==> src/rtl/instruction_fetch_unit.sv <==
// instruction_fetch_unit: PC-driven fetch with req/ack program-memory port, one-entry IR and timeout
module instruction_fetch_unit #(
  parameter int word_size = 16,
  parameter int ack_timeout = 16
) (
  input  logic                 clk,
  input  logic                 reset,
  input  logic [word_size-1:0] pc_address,
  output logic                 pc_load_address,
  output logic                 pc_count_enable,
  input  logic                 flush,
  output logic                 imem_req,
  output logic [word_size-1:0] imem_addr,
  input  logic [word_size-1:0] imem_rdata,
  input  logic                 imem_ack,
  output logic [word_size-1:0] instruction,
  output logic [word_size-1:0] instr_address,
  output logic                 ir_valid,
  input  logic                 ir_ready,
  output logic                 fetch_error
);
  typedef enum logic [2:0] {S_ISSUE, S_WAIT, S_HOLD, S_DRAIN, S_ERROR} state_t;
  state_t state;
  logic inc_pending;
  logic [7:0] cnt;
  logic timed_out;
  assign timed_out = cnt == 8'(ack_timeout - 1);
  // PC strobes: load while issuing, a single increment in the first hold cycle unless a jump lands
  always_comb begin
    pc_load_address = ~reset & (state == S_ISSUE);
    pc_count_enable = ~reset & (state == S_HOLD) & inc_pending & ~flush;
  end
  // fetch sequencer: issue, wait for ack, hold for decoder, drain abandoned requests, trap on timeout
  always_ff @(posedge clk or posedge reset)
    if (reset) begin
      state <= S_ISSUE;
      inc_pending <= 1'b0;
      cnt <= 8'd0;
      imem_req <= 1'b0;
      imem_addr <= '0;
      instruction <= '0;
      instr_address <= '0;
      ir_valid <= 1'b0;
      fetch_error <= 1'b0;
    end else begin
      case (state)
        S_ISSUE:
          if (!flush) begin
            imem_addr <= pc_address;
            imem_req <= 1'b1;
            cnt <= 8'd0;
            state <= S_WAIT;
          end
        S_WAIT:
          if (imem_ack) begin
            imem_req <= 1'b0;
            if (flush) state <= S_ISSUE;
            else begin
              instruction <= imem_rdata;
              instr_address <= imem_addr;
              ir_valid <= 1'b1;
              inc_pending <= 1'b1;
              state <= S_HOLD;
            end
          end else if (timed_out) begin
            imem_req <= 1'b0;
            fetch_error <= 1'b1;
            state <= S_ERROR;
          end else begin
            cnt <= cnt + 8'd1;
            if (flush) state <= S_DRAIN;
          end
        S_HOLD: begin
          inc_pending <= 1'b0;
          if (flush || ir_ready) begin
            ir_valid <= 1'b0;
            state <= S_ISSUE;
          end
        end
        S_DRAIN:
          if (imem_ack) begin
            imem_req <= 1'b0;
            state <= S_ISSUE;
          end else if (timed_out) begin
            imem_req <= 1'b0;
            fetch_error <= 1'b1;
            state <= S_ERROR;
          end else cnt <= cnt + 8'd1;
        default: begin
          imem_req <= 1'b0;
          ir_valid <= 1'b0;
          fetch_error <= 1'b1;
        end
      endcase
    end
endmodule
==> config.mk <==
export PLATFORM = ihp-sg13g2
export DESIGN_NAME = instruction_fetch_unit
export DESIGN_NICKNAME = d
export VERILOG_FILES = /design/src/rtl/instruction_fetch_unit.sv
export SDC_FILE = /design/constraint.sdc
export NUM_CORES = 1
export LEC_CHECK = 0
export ABC_AREA = 1
export ABC_CLOCK_PERIOD_IN_PS = 1890
export CAP_MARGIN = 10
export CORE_MARGIN = 22
export CORE_UTILIZATION = 54
export CTS_CLUSTER_DIAMETER = 60
export DETAILED_ROUTE_END_ITERATION = 7
export DONT_BUFFER_PORTS = 1
export PLACE_DENSITY_LB_ADDON = 0.3
export SLEW_MARGIN = 10
export SYNTH_ARGS = -nofsm -noshare
export SYNTH_HDL_FRONTEND = slang
export SYNTH_SLANG_ARGS = --single-unit
==> constraint.sdc <==
create_clock -name clk -period 1.89 [get_ports clk]
set_clock_uncertainty 0.15 [all_clocks]
set_input_delay 0.378 -clock clk [delete_from_list [all_inputs] [get_ports clk]]
set_output_delay 0.378 -clock clk [all_outputs]
set_load 0.05 [all_outputs]
== Word level (Yosys, flattened, before mapping) ==
Index checks and enable logic that the tools add are counted.

* Output and inout bits: 53
* Input bits: 37
* Register bits: 63

* Bitwise operators: 9
* Equal/unequal tests: 14
* Reductions and logical operators: 16
* Muxes and demuxes: 24
* Add/subtract/negate cells: 1

{| class="wikitable"
|+ Operator list
! cell !! count
|-
| 8-bit 2-to-1 mux || 3
|-
| 3-bit 2-to-1 mux || 7
|-
| 8-bit case mux with 2 select lines || 1
|-
| 3-bit case mux with 4 select lines || 1
|-
| 3-bit AND reduction || 4
|-
| 2-bit inequality test, second input constant || 5
|-
| 8-bit by 1-bit adder with 8-bit output, second input constant || 1
|-
| 8-bit by 4-bit equality test with 1-bit output, second input constant || 1
|-
| 4-bit AND reduction || 2
|-
| 1-bit 2-to-1 mux || 7
|-
| 3-bit by 2-bit equality test with 1-bit output, second input constant || 2
|-
| 1-bit case mux with 3 select lines || 2
|-
| 2-bit OR reduction || 3
|-
| 1-bit NOT || 5
|-
| 5-bit AND reduction || 1
|-
| 1-bit AND || 4
|-
| 2-bit by 1-bit inequality test with 1-bit output, second input constant || 2
|-
| 4-bit inequality test, second input constant || 1
|-
| 1-bit case mux with 2 select lines || 2
|-
| 2-bit nonzero test || 2
|-
| 4-bit nonzero test || 1
|-
| 3-bit by 1-bit equality test with 1-bit output, second input constant || 1
|-
| 3-bit logical NOT || 1
|-
| 3-bit by 1-bit inequality test with 1-bit output, second input constant || 1
|-
| other kinds (4) || 4
|}

== Longest topological paths before layout ==
Gate-level depths: netlist (run 1).

* Depth in word-level cells: 4
* Depth in mapped cells: 9
* Gate-level depth less buffers: 9

== Worst setup path after synthesis (run 1) ==
No wires, ideal clock.

* Kind: input port to output port
* Start point: input flush
* End point: output pc_count_enable
* Data arrival time: 1.067 ns
* Stages on the path: 1
* Slack: 0.295 ns
* Cell sequence: nor4_1

* Word-level cells in the longest chain between the ends: 2

{| class="wikitable"
|+ RTL lines
! what !! line !! RTL
|-
| start: declaration || 11 || <nowiki>input logic flush,</nowiki>
|-
| 1-bit NOT (no source line) || n/a ||
|-
| 1-bit AND || 31 || <nowiki>pc_count_enable = ~reset & (state == S_HOLD) & inc_pending & ~flush;</nowiki>
|-
| end: declaration || 10 || <nowiki>output logic pc_count_enable,</nowiki>
|}

No other way between the ends.

== Worst setup path after layout (run 1) ==
* Start point: register state[1]
* End point: output pc_load_address

* Word-level cells in the longest chain between the ends: 2

{| class="wikitable"
|+ RTL lines
! what !! line !! RTL
|-
| start: declaration || 23 || <nowiki>state_t state;</nowiki>
|-
| start signal: assignment || 36 || <nowiki>state <= S_ISSUE;</nowiki>
|-
| start signal: assignment || 52 || <nowiki>state <= S_WAIT;</nowiki>
|-
| start signal: assignment || 57 || <nowiki>if (flush) state <= S_ISSUE;</nowiki>
|-
| 3-bit logical NOT || 30 || <nowiki>pc_load_address = ~reset & (state == S_ISSUE);</nowiki>
|-
| 1-bit AND || 30 ||
|-
| end: declaration || 9 || <nowiki>output logic pc_load_address,</nowiki>
|}

No other way between the ends.

==> results.sh, run 1 <==
export IMPL_wl_metal2_mm=4.90
export IMPL_fmax_mhz=582
export IMPL_post_route_period_util_pct=90.9
export IMPL_endpoint_kind="output pin"
export IMPL_rsz0062_at_grt="no"
export IMPL_dominantRegCellSynth="dfrbpq_1"
export IMPL_postLayoutCellArea_mm2=0.00560
export IMPL_synth_simple_area_share_pct=15.4
export IMPL_clk_latency_ns=0.33
export IMPL_cts_root_buffer="buf_4"
export IMPL_cts_tree="built"
export IMPL_yosysMostFrequentCell="dfrbpq_1"
export IMPL_drtPass1Iterations=4
export IMPL_p_leak_uw=0.221
export IMPL_final_setup_viol_count=0
export IMPL_yosysTopAreaCell="dfrbpq_1"
export IMPL_finalNetCount=353
export IMPL_syn_nets=302
export IMPL_final_antenna_net_count=0
export IMPL_peakVddDrop_mv=2.89
export IMPL_arrival_ns=1.19
export IMPL_drive_above_1_share_pct=7.94
export IMPL_initial_core_util_pct=56.6
export IMPL_portBuffers=0
export IMPL_wl_per_cell_um=29.6
export IMPL_synth_area_top_cells="dfrbpq_1 64%, mux2_1 6.8%, nand2_1 6.5%"
export IMPL_first_iter_violations=116
export IMPL_synth_seq_cells=63
export IMPL_overflow=0
export IMPL_grt_pass1_wl_mm=13.8
export IMPL_grtUsagemetal2_pct=16.5
export IMPL_metal3_length_mm=4.34
export IMPL_cp_max_fo=5
export IMPL_die_width_um=139
export IMPL_slew_viol_final=0
export IMPL_cpLargestDelayFamily="buffers and inverters"
export IMPL_cts_htree_levels=4
export IMPL_maxCapViolCount=0
export IMPL_place_hpwl_mm=7.06
export IMPL_regToRegStartpoint="state[1]$_DFFE_PP0P_"
export IMPL_crit_start="state[1]$_DFFE_PP0P_"
export IMPL_violations="fanout limit"
export IMPL_worstMarginPinSlew_ns=0.290
export IMPL_coreArea_mm2=0.00853
export IMPL_min_from="pc_address[0]"
export IMPL_ys_seq_area_share_pct=63.9
export IMPL_fp_dieArea_mm2=0.0192
export IMPL_viasPerCell=6.09
export IMPL_grt_use_metal3_pct=11.2
export IMPL_path_clk_slew_ns=0.03
export IMPL_place_gp_congestion=0.558
export IMPL_powerDensity_mw_per_mm2=497
export IMPL_clock_sinks=63
export IMPL_run_status="complete, but fails checks"
export IMPL_path_buf_inv=3
export IMPL_synthXorXnorAreaFrac_pct=0
export IMPL_core_rowCount=24
export IMPL_synth_compound_area_share_pct=8.45
export IMPL_grt_util_metal4_pct=0
export IMPL_yosys_warnings=1
export IMPL_cts_max_path_buffers=2
export IMPL_path_depth=6
export IMPL_hold_depth=2
export IMPL_hold_viol_final=0
export IMPL_fp_dieH_um=139
export IMPL_grt_max_degree=17
export IMPL_final_util_pct=65.6
export IMPL_finalCriticalPeriod_ns=1.72
export IMPL_cp_slowest_cell="dfrbpq_1"
export IMPL_io_pins=90
export IMPL_routed_wl_mm=9.32
export IMPL_cts_buffers=17
export IMPL_crit_type="flop to output pin"
export IMPL_cts_resized=0
export IMPL_ys_types=18
export IMPL_crit_required_ns=1.36
export IMPL_avgSynthCellArea_um2=18.2
export IMPL_wl_metal4_um=78
export IMPL_synth_top_area_share_pct=63.9
export IMPL_top_usage_layer="Metal2"
export IMPL_syn_area_mm2=0.00483
export IMPL_drv_fanout=1
export IMPL_synthMuxAreaShare_pct=6.76
export IMPL_synthCells=265
export IMPL_vias=1918
export IMPL_ys_top_cells_by_count="63 x dfrbpq_1, 43 x nand2_1, 35 x inv_1"
export IMPL_crit_chain="inv_1 -> nand2_1 -> nor2_1 -> inv_1 -> nor2_1 -> buf_1"
export IMPL_track_usage_pct=6.76
export IMPL_synth_comb_area_leader="simple AND/OR/NAND/NOR gates"
export IMPL_min_path_type="input pin to flop"
export IMPL_area_growth_pct=16.0
export IMPL_tns_ns=0
export IMPL_slew_headroom_pct=88.4
export IMPL_antenna_found_initial=0
export IMPL_cpPeakStageDelay_ns=0.21
export IMPL_crit_path_start_kind="flop"
export IMPL_drcViolationCount=0
export IMPL_n_antenna_cell=0
export IMPL_num_tap_cells=0
export IMPL_place_area_mm2=0.00494
export IMPL_grt_pass1_vias=1964
export IMPL_reg2reg_depth=8
-- worst paths after layout --
| path | slack [ns] | end |
|---|---|---|
| setup / recovery | 0.17 | pc_load_address |
| hold / removal | 0.01 | imem_addr[0]$_DFFE_PP0P_ |
| setup reg to reg | 0.46 | imem_addr[5]$_DFFE_PP0P_ |
| hold reg to reg | 0.13 | cnt[2]$_DFFE_PP0P_ |
| max in group asynchronous | 0.93 | instruction[15]$_DFFE_PP0P_ |
| min in group asynchronous | 0.21 | state[2]$_DFFE_PP0P_ |
-- final cells by class --
class	instances	area, um^2
Clock buffer	17	392
Clock inverter	1	5.44
Fill cell	401	2930
Inverter	35	191
Multi-Input combinational cell	158	1480
Sequential cell	63	3090
Timing Repair Buffer	41	448
-- layout by cell type (no fill, tap or decap), drive strengths merged --
cell         count
a21oi           24
buf             42
dfrbpq          63
dlygate4sd3     16
inv             36
mux2            18
nand2           47
nand2b           1
nand3            8
nor2            30
nor2b            2
nor3             5
nor4             1
o21ai           21
or2              1
-- metal layers --
| layer | part of all wire [%] | vias up |
|---|---|---|
| Metal3 | 47 | 21 |
| Metal2 | 53 | 895 |
| Metal4 | 0.84 | 0 |
| Metal1 | - | 1002 |
| Metal5 | 0 | - |
-- through the flow --
stage	total power, uW	std cells	worst slack, ns	hold WS (ns)
2_1_floorplan	1770	265	0.0499	0.112
3_3_place_gp	1780	281	0.461	0.130
3_5_place_dp	1780	281	0.409	0.129
4_1_cts	2780	303	0.174	0.00200
5_1_grt	2850	315	0.0381	-0.00297
6_report	2790	315	0.172	0.0140
-- kinds of logic (layout without fill, tap and decap cells) --
group	count (synthesis)	after routing
compound gates	45	45
buf+inv	44	94
flops	63	63
mux	18	18
simple gates	95	95
-- power by group --
part	switching, uW	internal, uW	total [uW]
clock network	361	638	1000
registers	0	1740	1740
logic	22.8	21.9	44.7
total	384	2400	2790
-- sequential cells by signal, indices dropped and copies added (netlist names) --
signal and flops:
ir_valid 1, state 3, instruction 16, imem_req 1, imem_addr 16, fetch_error 1, cnt 8, inc_pending 1
instr_address 16
-- worst register-to-register path: cells and delay by family, from the launching register on --
family          cells  stage delay [ns]
flops               1             0.21
buf+inv             3             0.45
simple gates        4             0.45
compound gates      1             0.05
-- repair_timing --
action | CTS | global route
hold endpoints to repair | 4 | 12
setup buffers | 0 | 0
hold buffers | 4 | 12
(Power assumes the default switching activity.)
==> inputs of run 2 (changes only) <==
--- a/config.mk
+++ b/config.mk
@@ -5,7 +5,7 @@
 export SDC_FILE = /design/constraint.sdc
 export NUM_CORES = 1
 export LEC_CHECK = 0
-export ABC_AREA = 1
+export ABC_AREA = 0
 export ABC_CLOCK_PERIOD_IN_PS = 1890
 export CAP_MARGIN = 10
 export CORE_MARGIN = 22
@@ -14,6 +14,7 @@
 export DETAILED_ROUTE_END_ITERATION = 7
 export DONT_BUFFER_PORTS = 1
 export PLACE_DENSITY_LB_ADDON = 0.3
+export SETUP_SLACK_MARGIN = 0.02
 export SLEW_MARGIN = 10
 export SYNTH_ARGS = -nofsm -noshare
 export SYNTH_HDL_FRONTEND = slang
==> run 2 against run 1 <==
The run still ends with fanout limit unresolved. Clock power hardly changed. Die area is 1.1% lower. Critical path type unchanged. Count of clock-buffer cells in the layout stayed put. Area after synthesis is 1.5% lower. Power is 95% higher. Routed wire length is 3.2% lower. First-iteration DRC count is 53% lower. Highest routed layer unchanged.
==> results.sh, run 2 <==
export IMPL_run_status="complete, but fails checks"
export IMPL_violations="fanout limit"
export IMPL_io_pins=90
export IMPL_synth_compound_area_share_pct=3.32
export IMPL_crit_path_start_kind="flop"
export IMPL_cts_htree_levels=4
export IMPL_cp_max_fo=7
export IMPL_synthMuxAreaShare_pct=20.2
export IMPL_cp_slowest_cell="buf_1"
export IMPL_first_iter_violations=54
export IMPL_drv_fanout=1
export IMPL_hold_slack_ns=0.0294
export IMPL_seqCellArea_mm2=0.00309
export IMPL_multi_input_area_mm2=0.00153
export IMPL_antenna_found_initial=0
export IMPL_die_width_um=138
export IMPL_synth_simple_area_share_pct=8.43
export IMPL_cpPeakStageDelay_ns=0.25
export IMPL_final_setup_worst_slack_ns=0.154
export IMPL_drcViolationCount=0
export IMPL_post_route_period_util_pct=91.9
export IMPL_cts_tree="built"
export IMPL_ys_top_cells_by_count="63 x dfrbpq_1, 53 x mux2_1, 9 x nor2_1"
export IMPL_synth_area_top_cells="dfrbpq_1 65%, mux2_1 20%, nor2_1 1.4%"
export IMPL_synthCells=190
export IMPL_grt_pass1_wl_mm=13.4
export IMPL_avgSynthCellArea_um2=25.0
export IMPL_area_growth_pct=11.1
export IMPL_tns_ns=0
export IMPL_cts_max_path_buffers=2
export IMPL_core_rowCount=24
export IMPL_fp_dieH_um=138
export IMPL_final_cell_mix="63 x dfrbpq_1, 53 x mux2_1, 17 x buf_8"
export IMPL_finalNetCount=262
export IMPL_dominantRegCellSynth="dfrbpq_1"
export IMPL_grt_max_degree=17
export IMPL_routed_wl_mm=9.03
export IMPL_maxCapViolCount=0
export IMPL_slew_headroom_pct=85.5
export IMPL_fp_dieArea_mm2=0.0190
export IMPL_cts_buffers=17
export IMPL_vias=1571
export IMPL_arrival_ns=1.21
export IMPL_crit_required_ns=1.36
export IMPL_synth_comb_area_leader="multiplexers"
export IMPL_portBuffers=0
export IMPL_worstMarginPinSlew_ns=0.362
export IMPL_final_setup_viol_count=0
export IMPL_synth_top_area_share_pct=64.9
export IMPL_slew_viol_final=0
export IMPL_instances_no_fill=224
export IMPL_synth_seq_cells=63
export IMPL_n_antenna_cell=0
export IMPL_coreArea_mm2=0.00849
export IMPL_wl_per_cell_um=40.3
export IMPL_crit_type="flop to output pin"
export IMPL_postLayoutCellArea_mm2=0.00529
export IMPL_crit_chain="inv_1 -> nand2_1 -> nor4_1 -> buf_1"
export IMPL_path_clk_slew_ns=0.03
export IMPL_rsz0062_at_grt="no"
export IMPL_synthXorXnorAreaFrac_pct=0.305
export IMPL_drive_above_1_share_pct=11.6
export IMPL_num_tap_cells=0
export IMPL_endpoint_kind="output pin"
export IMPL_place_area_mm2=0.00486
export IMPL_syn_nets=227
export IMPL_dp_cells=204
export IMPL_finalCriticalPeriod_ns=1.74
export IMPL_layout_commonest_cell="dfrbpq_1"
export IMPL_path_buf_inv=2
export IMPL_fmax_mhz=576
export IMPL_viasPerCell=7.01
export IMPL_track_usage_pct=6.71
export IMPL_final_antenna_net_count=0
export IMPL_syn_area_mm2=0.00476
export IMPL_min_path_type="input pin to flop"
export IMPL_hold_viol_final=0
export IMPL_cts_root_buffer="buf_4"
export IMPL_peakVddDrop_mv=5.06
export IMPL_dp_slack_ns=0.341
export IMPL_yosysTopAreaCell="dfrbpq_1"
export IMPL_overflow=0
export IMPL_clk_latency_ns=0.32
export IMPL_p_leak_uw=0.241
export IMPL_place_gp_congestion=0.597
export IMPL_place_hpwl_mm=7.29
export IMPL_grt_pass1_vias=1686
export IMPL_nFillCells=384
export IMPL_powerDensity_mw_per_mm2=1030
export IMPL_ys_types=26
export IMPL_clock_sinks=63
export IMPL_reg_top3="imem_addr (16), instr_address (16), instruction (16)"
export IMPL_initial_core_util_pct=56.0
export IMPL_ys_seq_area_share_pct=64.9
export IMPL_yosys_warnings=1
export IMPL_cpLargestDelayFamily="buffers and inverters"
export IMPL_yosysMostFrequentCell="dfrbpq_1"
export IMPL_drtPass1Iterations=4
[run 2: cell count changes in the layout (fill, tap and decap cells not counted), sizes merged, moves of 3 or more]
cell | previous run | this run
nand3 | 8 | 5
inv | 36 | 9
o21ai | 21 | 5
a21oi | 24 | 2
a21o | 0 | 4
a221oi | 0 | 3
buf | 42 | 39
nor2 | 30 | 9
nand2 | 47 | 6
mux2 | 18 | 53
dlygate4sd3 | 16 | 2
[run 2: worst reg2reg max path: stages (launching register included)]
cell,delay [ns]
dfrbpq_1,0.25
nor2b_1,0.18
nand3_1,0.12
buf_4,0.12
buf_1,0.18
buf_1,0.22
mux2_1,0.18
[run 2: path summary, 6_finish.rpt]
| path | start | to | slack, ns | cells after the start |
|---|---|---|---|---|
| setup / recovery | state[0]$_DFFE_PP0P_ | pc_count_enable | 0.15 | 4 |
| hold / removal | pc_address[9] | imem_addr[9]$_DFFE_PP0P_ | 0.03 | 1 |
| setup reg to reg | state[0]$_DFFE_PP0P_ | instruction[1]$_DFFE_PP0P_ | 0.38 | 6 |
| hold reg to reg | inc_pending$_DFFE_PP0P_ | inc_pending$_DFFE_PP0P_ | 0.17 | 2 |
| max in group asynchronous | reset | imem_addr[13]$_DFFE_PP0P_ | 0.97 | 3 |
| min in group asynchronous | reset | state[1]$_DFFE_PP0P_ | 0.15 | 1 |
[run 2: kinds of logic (layout without fill, tap and decap cells)]
family,after synthesis,in the layout
multiplexers,53,53
XOR/XNOR,1,1
AND/OR/NAND/NOR,43,43
flip-flops,63,63
AO/OA/AOI/OAI,14,14
buffers and inverters,16,50
[run 2: timing repair]
action,in CTS,in global routing
hold endpoints to repair,0,2
gates resized for setup,0,0
hold buffers,0,2
setup buffers,0,0
endpoints found under the setup margin,0,0
[run 2: routing by layer]
layer	wire (um)	global-route usage, %
Metal5	0	0
Metal3	4020	10.6
Metal4	28	0
Metal2	4980	17.0
[run 2: area by class of cell]
| class | instances | share of cell area (%) |
|---|---|---|
| inverter | 8 | 0.824 |
| clock buffer | 17 | 7.41 |
| clock inverter | 1 | 0.103 |
| sequential | 63 | 58.4 |
| timing repair buffer | 24 | 4.26 |
| multi-input combinational | 111 | 29.0 |
[run 2: metrics by stage]
stage                     total power, uW  util, %
after detailed placement             4500     57.2
final                                5440     62.3
after floorplan                      4220        -
after global routing                 5640     62.3
after global placement               4440     57.2
after CTS                            5490     61.9
[run 2: where the power goes]
group | switching [uW] | internal [uW]
clock network | 348 | 637
logic | 235 | 406
registers | 1200 | 2610
total | 1790 | 3660
==> inputs of run 3 (changes only) <==
--- a/config.mk
+++ b/config.mk
@@ -7,12 +7,14 @@
 export LEC_CHECK = 0
 export ABC_AREA = 0
 export ABC_CLOCK_PERIOD_IN_PS = 1890
+export BUFFER_PORTS_ARGS = -buffer_cell sg13g2_buf_2
 export CAP_MARGIN = 10
+export CELL_PAD_IN_SITES_DETAIL_PLACEMENT = 1
+export CELL_PAD_IN_SITES_GLOBAL_PLACEMENT = 1
 export CORE_MARGIN = 22
-export CORE_UTILIZATION = 54
+export CORE_UTILIZATION = 35
 export CTS_CLUSTER_DIAMETER = 60
 export DETAILED_ROUTE_END_ITERATION = 7
-export DONT_BUFFER_PORTS = 1
 export PLACE_DENSITY_LB_ADDON = 0.3
 export SETUP_SLACK_MARGIN = 0.02
 export SLEW_MARGIN = 10
==> run 3 against run 2 <==
The flow still finishes with violations (fanout limit). Register-to-register slack improved by 0.14 ns. Cell area increased by 14%. Worst setup slack improved by 0.027 ns. Routed wire length increased by 9.2%. Global-route usage decreased by 1.3 points. Count of clock-buffer cells in the layout unchanged. Power increased by 6.5%. Worst hold slack improved by 0.061 ns. Cell count increased by 39%. Die area increased by 36%. Clock power increased by 1%. Largest cell class unchanged.
==> results.sh, run 3 (same netlist as run 2, synthesis figures left out) <==
export IMPL_top_usage_layer="Metal2"
export IMPL_vias=1810
export IMPL_grt_pass1_vias=2072
export IMPL_reg_top3="imem_addr (16), instr_address (16), instruction (16)"
export IMPL_coreArea_mm2=0.0132
export IMPL_cts_root_buffer="buf_4"
export IMPL_crit_required_ns=1.36
export IMPL_crit_type="flop to output pin"
export IMPL_grt_util_metal4_pct=0
export IMPL_overflow=0
export IMPL_drive_above_1_share_pct=36.5
export IMPL_run_status="complete, but fails checks"
export IMPL_grt_use_metal3_pct=7.83
export IMPL_r2r_slack_ns=0.52
export IMPL_fp_dieArea_mm2=0.0258
export IMPL_portBuffers=89
export IMPL_cts_max_path_buffers=2
export IMPL_wl_per_cell_um=31.6
export IMPL_nFillCells=864
export IMPL_drtPass1Iterations=4
export IMPL_place_gp_congestion=0.528
export IMPL_grt_max_degree=17
export IMPL_slew_headroom_pct=89.1
export IMPL_hold_viol_final=0
export IMPL_grtUsagemetal2_pct=14.6
export IMPL_hold_depth=2
export IMPL_rsz0062_at_grt="no"
export IMPL_antenna_found_initial=0
export IMPL_min_from="pc_address[8]"
export IMPL_p_leak_uw=0.459
export IMPL_fp_dieH_um=161
export IMPL_final_setup_viol_count=0
export IMPL_track_usage_pct=5.39
export IMPL_crit_path_start_kind="flop"
export IMPL_grt_pass1_wl_mm=15.2
export IMPL_arrival_ns=1.18
export IMPL_reg2reg_depth=4
export IMPL_cts_buffers=17
export IMPL_layout_commonest_cell="buf_2"
export IMPL_hold_slack_ns=0.0908
export IMPL_clk_latency_ns=0.33
export IMPL_r2r_end="imem_addr[12]$_DFFE_PP0P_"
export IMPL_place_hpwl_mm=7.96
export IMPL_io_pins=90
export IMPL_routed_wl_mm=9.86
export IMPL_regToRegStartpoint="state[1]$_DFFE_PP0P_"
export IMPL_endpoint_kind="output pin"
export IMPL_drcViolationCount=0
export IMPL_path_clk_slew_ns=0.03
export IMPL_finalNetCount=350
export IMPL_drv_fanout=1
export IMPL_viasPerCell=5.80
export IMPL_cts_resized=0
export IMPL_tns_ns=0
export IMPL_clock_sinks=63
export IMPL_core_rowCount=30
export IMPL_cp_max_fo=8
export IMPL_powerDensity_mw_per_mm2=959
export IMPL_maxCapViolCount=0
export IMPL_cts_tree="built"
export IMPL_final_antenna_net_count=0
export IMPL_area_growth_pct=27.1
export IMPL_first_iter_violations=50
export IMPL_worstMarginPinSlew_ns=0.274
export IMPL_min_path_type="input pin to flop"
export IMPL_peakVddDrop_mv=7.35
export IMPL_initial_core_util_pct=36.1
export IMPL_final_cell_mix="95 x buf_2, 63 x dfrbpq_1, 53 x mux2_1"
export IMPL_post_route_period_util_pct=90.4
export IMPL_die_width_um=161
export IMPL_n_antenna_cell=0
export IMPL_hold_end="imem_addr[8]$_DFFE_PP0P_"
export IMPL_post_cts_setup_buffers=0
export IMPL_slew_viol_final=0
export IMPL_violations="fanout limit"
export IMPL_cts_hold_buffers=0
export IMPL_fmax_mhz=585
export IMPL_cts_htree_levels=4
export IMPL_num_tap_cells=0
export IMPL_finalCriticalPeriod_ns=1.71
[run 3: cell count changes in the layout (fill, tap and decap cells not counted)]
cell,delta
dlygate4sd3_1,-2
buf_1,+2
buf_8,-1
buf_2,+90
buf_4,-1
[run 3: metrics by stage]
step / setup slack, ns / cell area (um^2) / util (%) / instances / power, uW
2_1_floorplan: 0.0499 / 4760 / - / 190 / 4220
3_3_place_gp: 0.378 / 5650 / 42.9 / 294 / 4840
3_5_place_dp: 0.353 / 5650 / 42.9 / 294 / 4860
4_1_cts: 0.177 / 6050 / 45.9 / 312 / 5870
5_1_grt: 0.0543 / 6050 / 45.9 / 312 / 6040
6_report: 0.181 / 6050 / 45.9 / 312 / 5800
[run 3: worst max-delay path, cell delays in order, from the launching register on]
cell and delay [ns]:
dfrbpq_1 0.24, inv_1 0.11, nand2_1 0.14, nor4_1 0.17, buf_2 0.19
[run 3: routing by layer]
metal   wire (um)  vias to the layer above
Metal5          0                        -
Metal4          7                        0
Metal3       4060                        4
Metal2       5790                      841
Metal1          -                      965
[run 3: worst max-delay path by stage]
stage	startpoint	endpoint	slack, ns	depth (start not counted)
3_5_place_dp	flush	imem_addr[5]$_DFFE_PP0P_	0.35	5
4_1_cts	state[2]$_DFFE_PP0P_	pc_count_enable	0.18	4
2_1_floorplan	reset	cnt[0]$_DFFE_PP0P_	0.05	1
3_3_place_gp	flush	imem_addr[12]$_DFFE_PP0P_	0.38	5
5_1_grt	state[2]$_DFFE_PP0P_	pc_count_enable	0.05	4
6_report	state[2]$_DFFE_PP0P_	pc_count_enable	0.18	4
[run 3: final cells by class]
type | count | area, um^2 | area share [%]
Timing Repair Buffer | 112 | 985 | 16.3
Clock buffer | 17 | 392 | 6.48
Multi-Input combinational cell | 111 | 1530 | 25.4
Sequential cell | 63 | 3090 | 51.0
Clock inverter | 1 | 5.44 | 0.0900
Inverter | 8 | 43.5 | 0.720
[run 3: power breakdown]
part | total, uW | switching (uW) | internal (uW)
clock network | 995 | 357 | 637
logic | 1950 | 1270 | 689
registers | 2850 | 238 | 2610
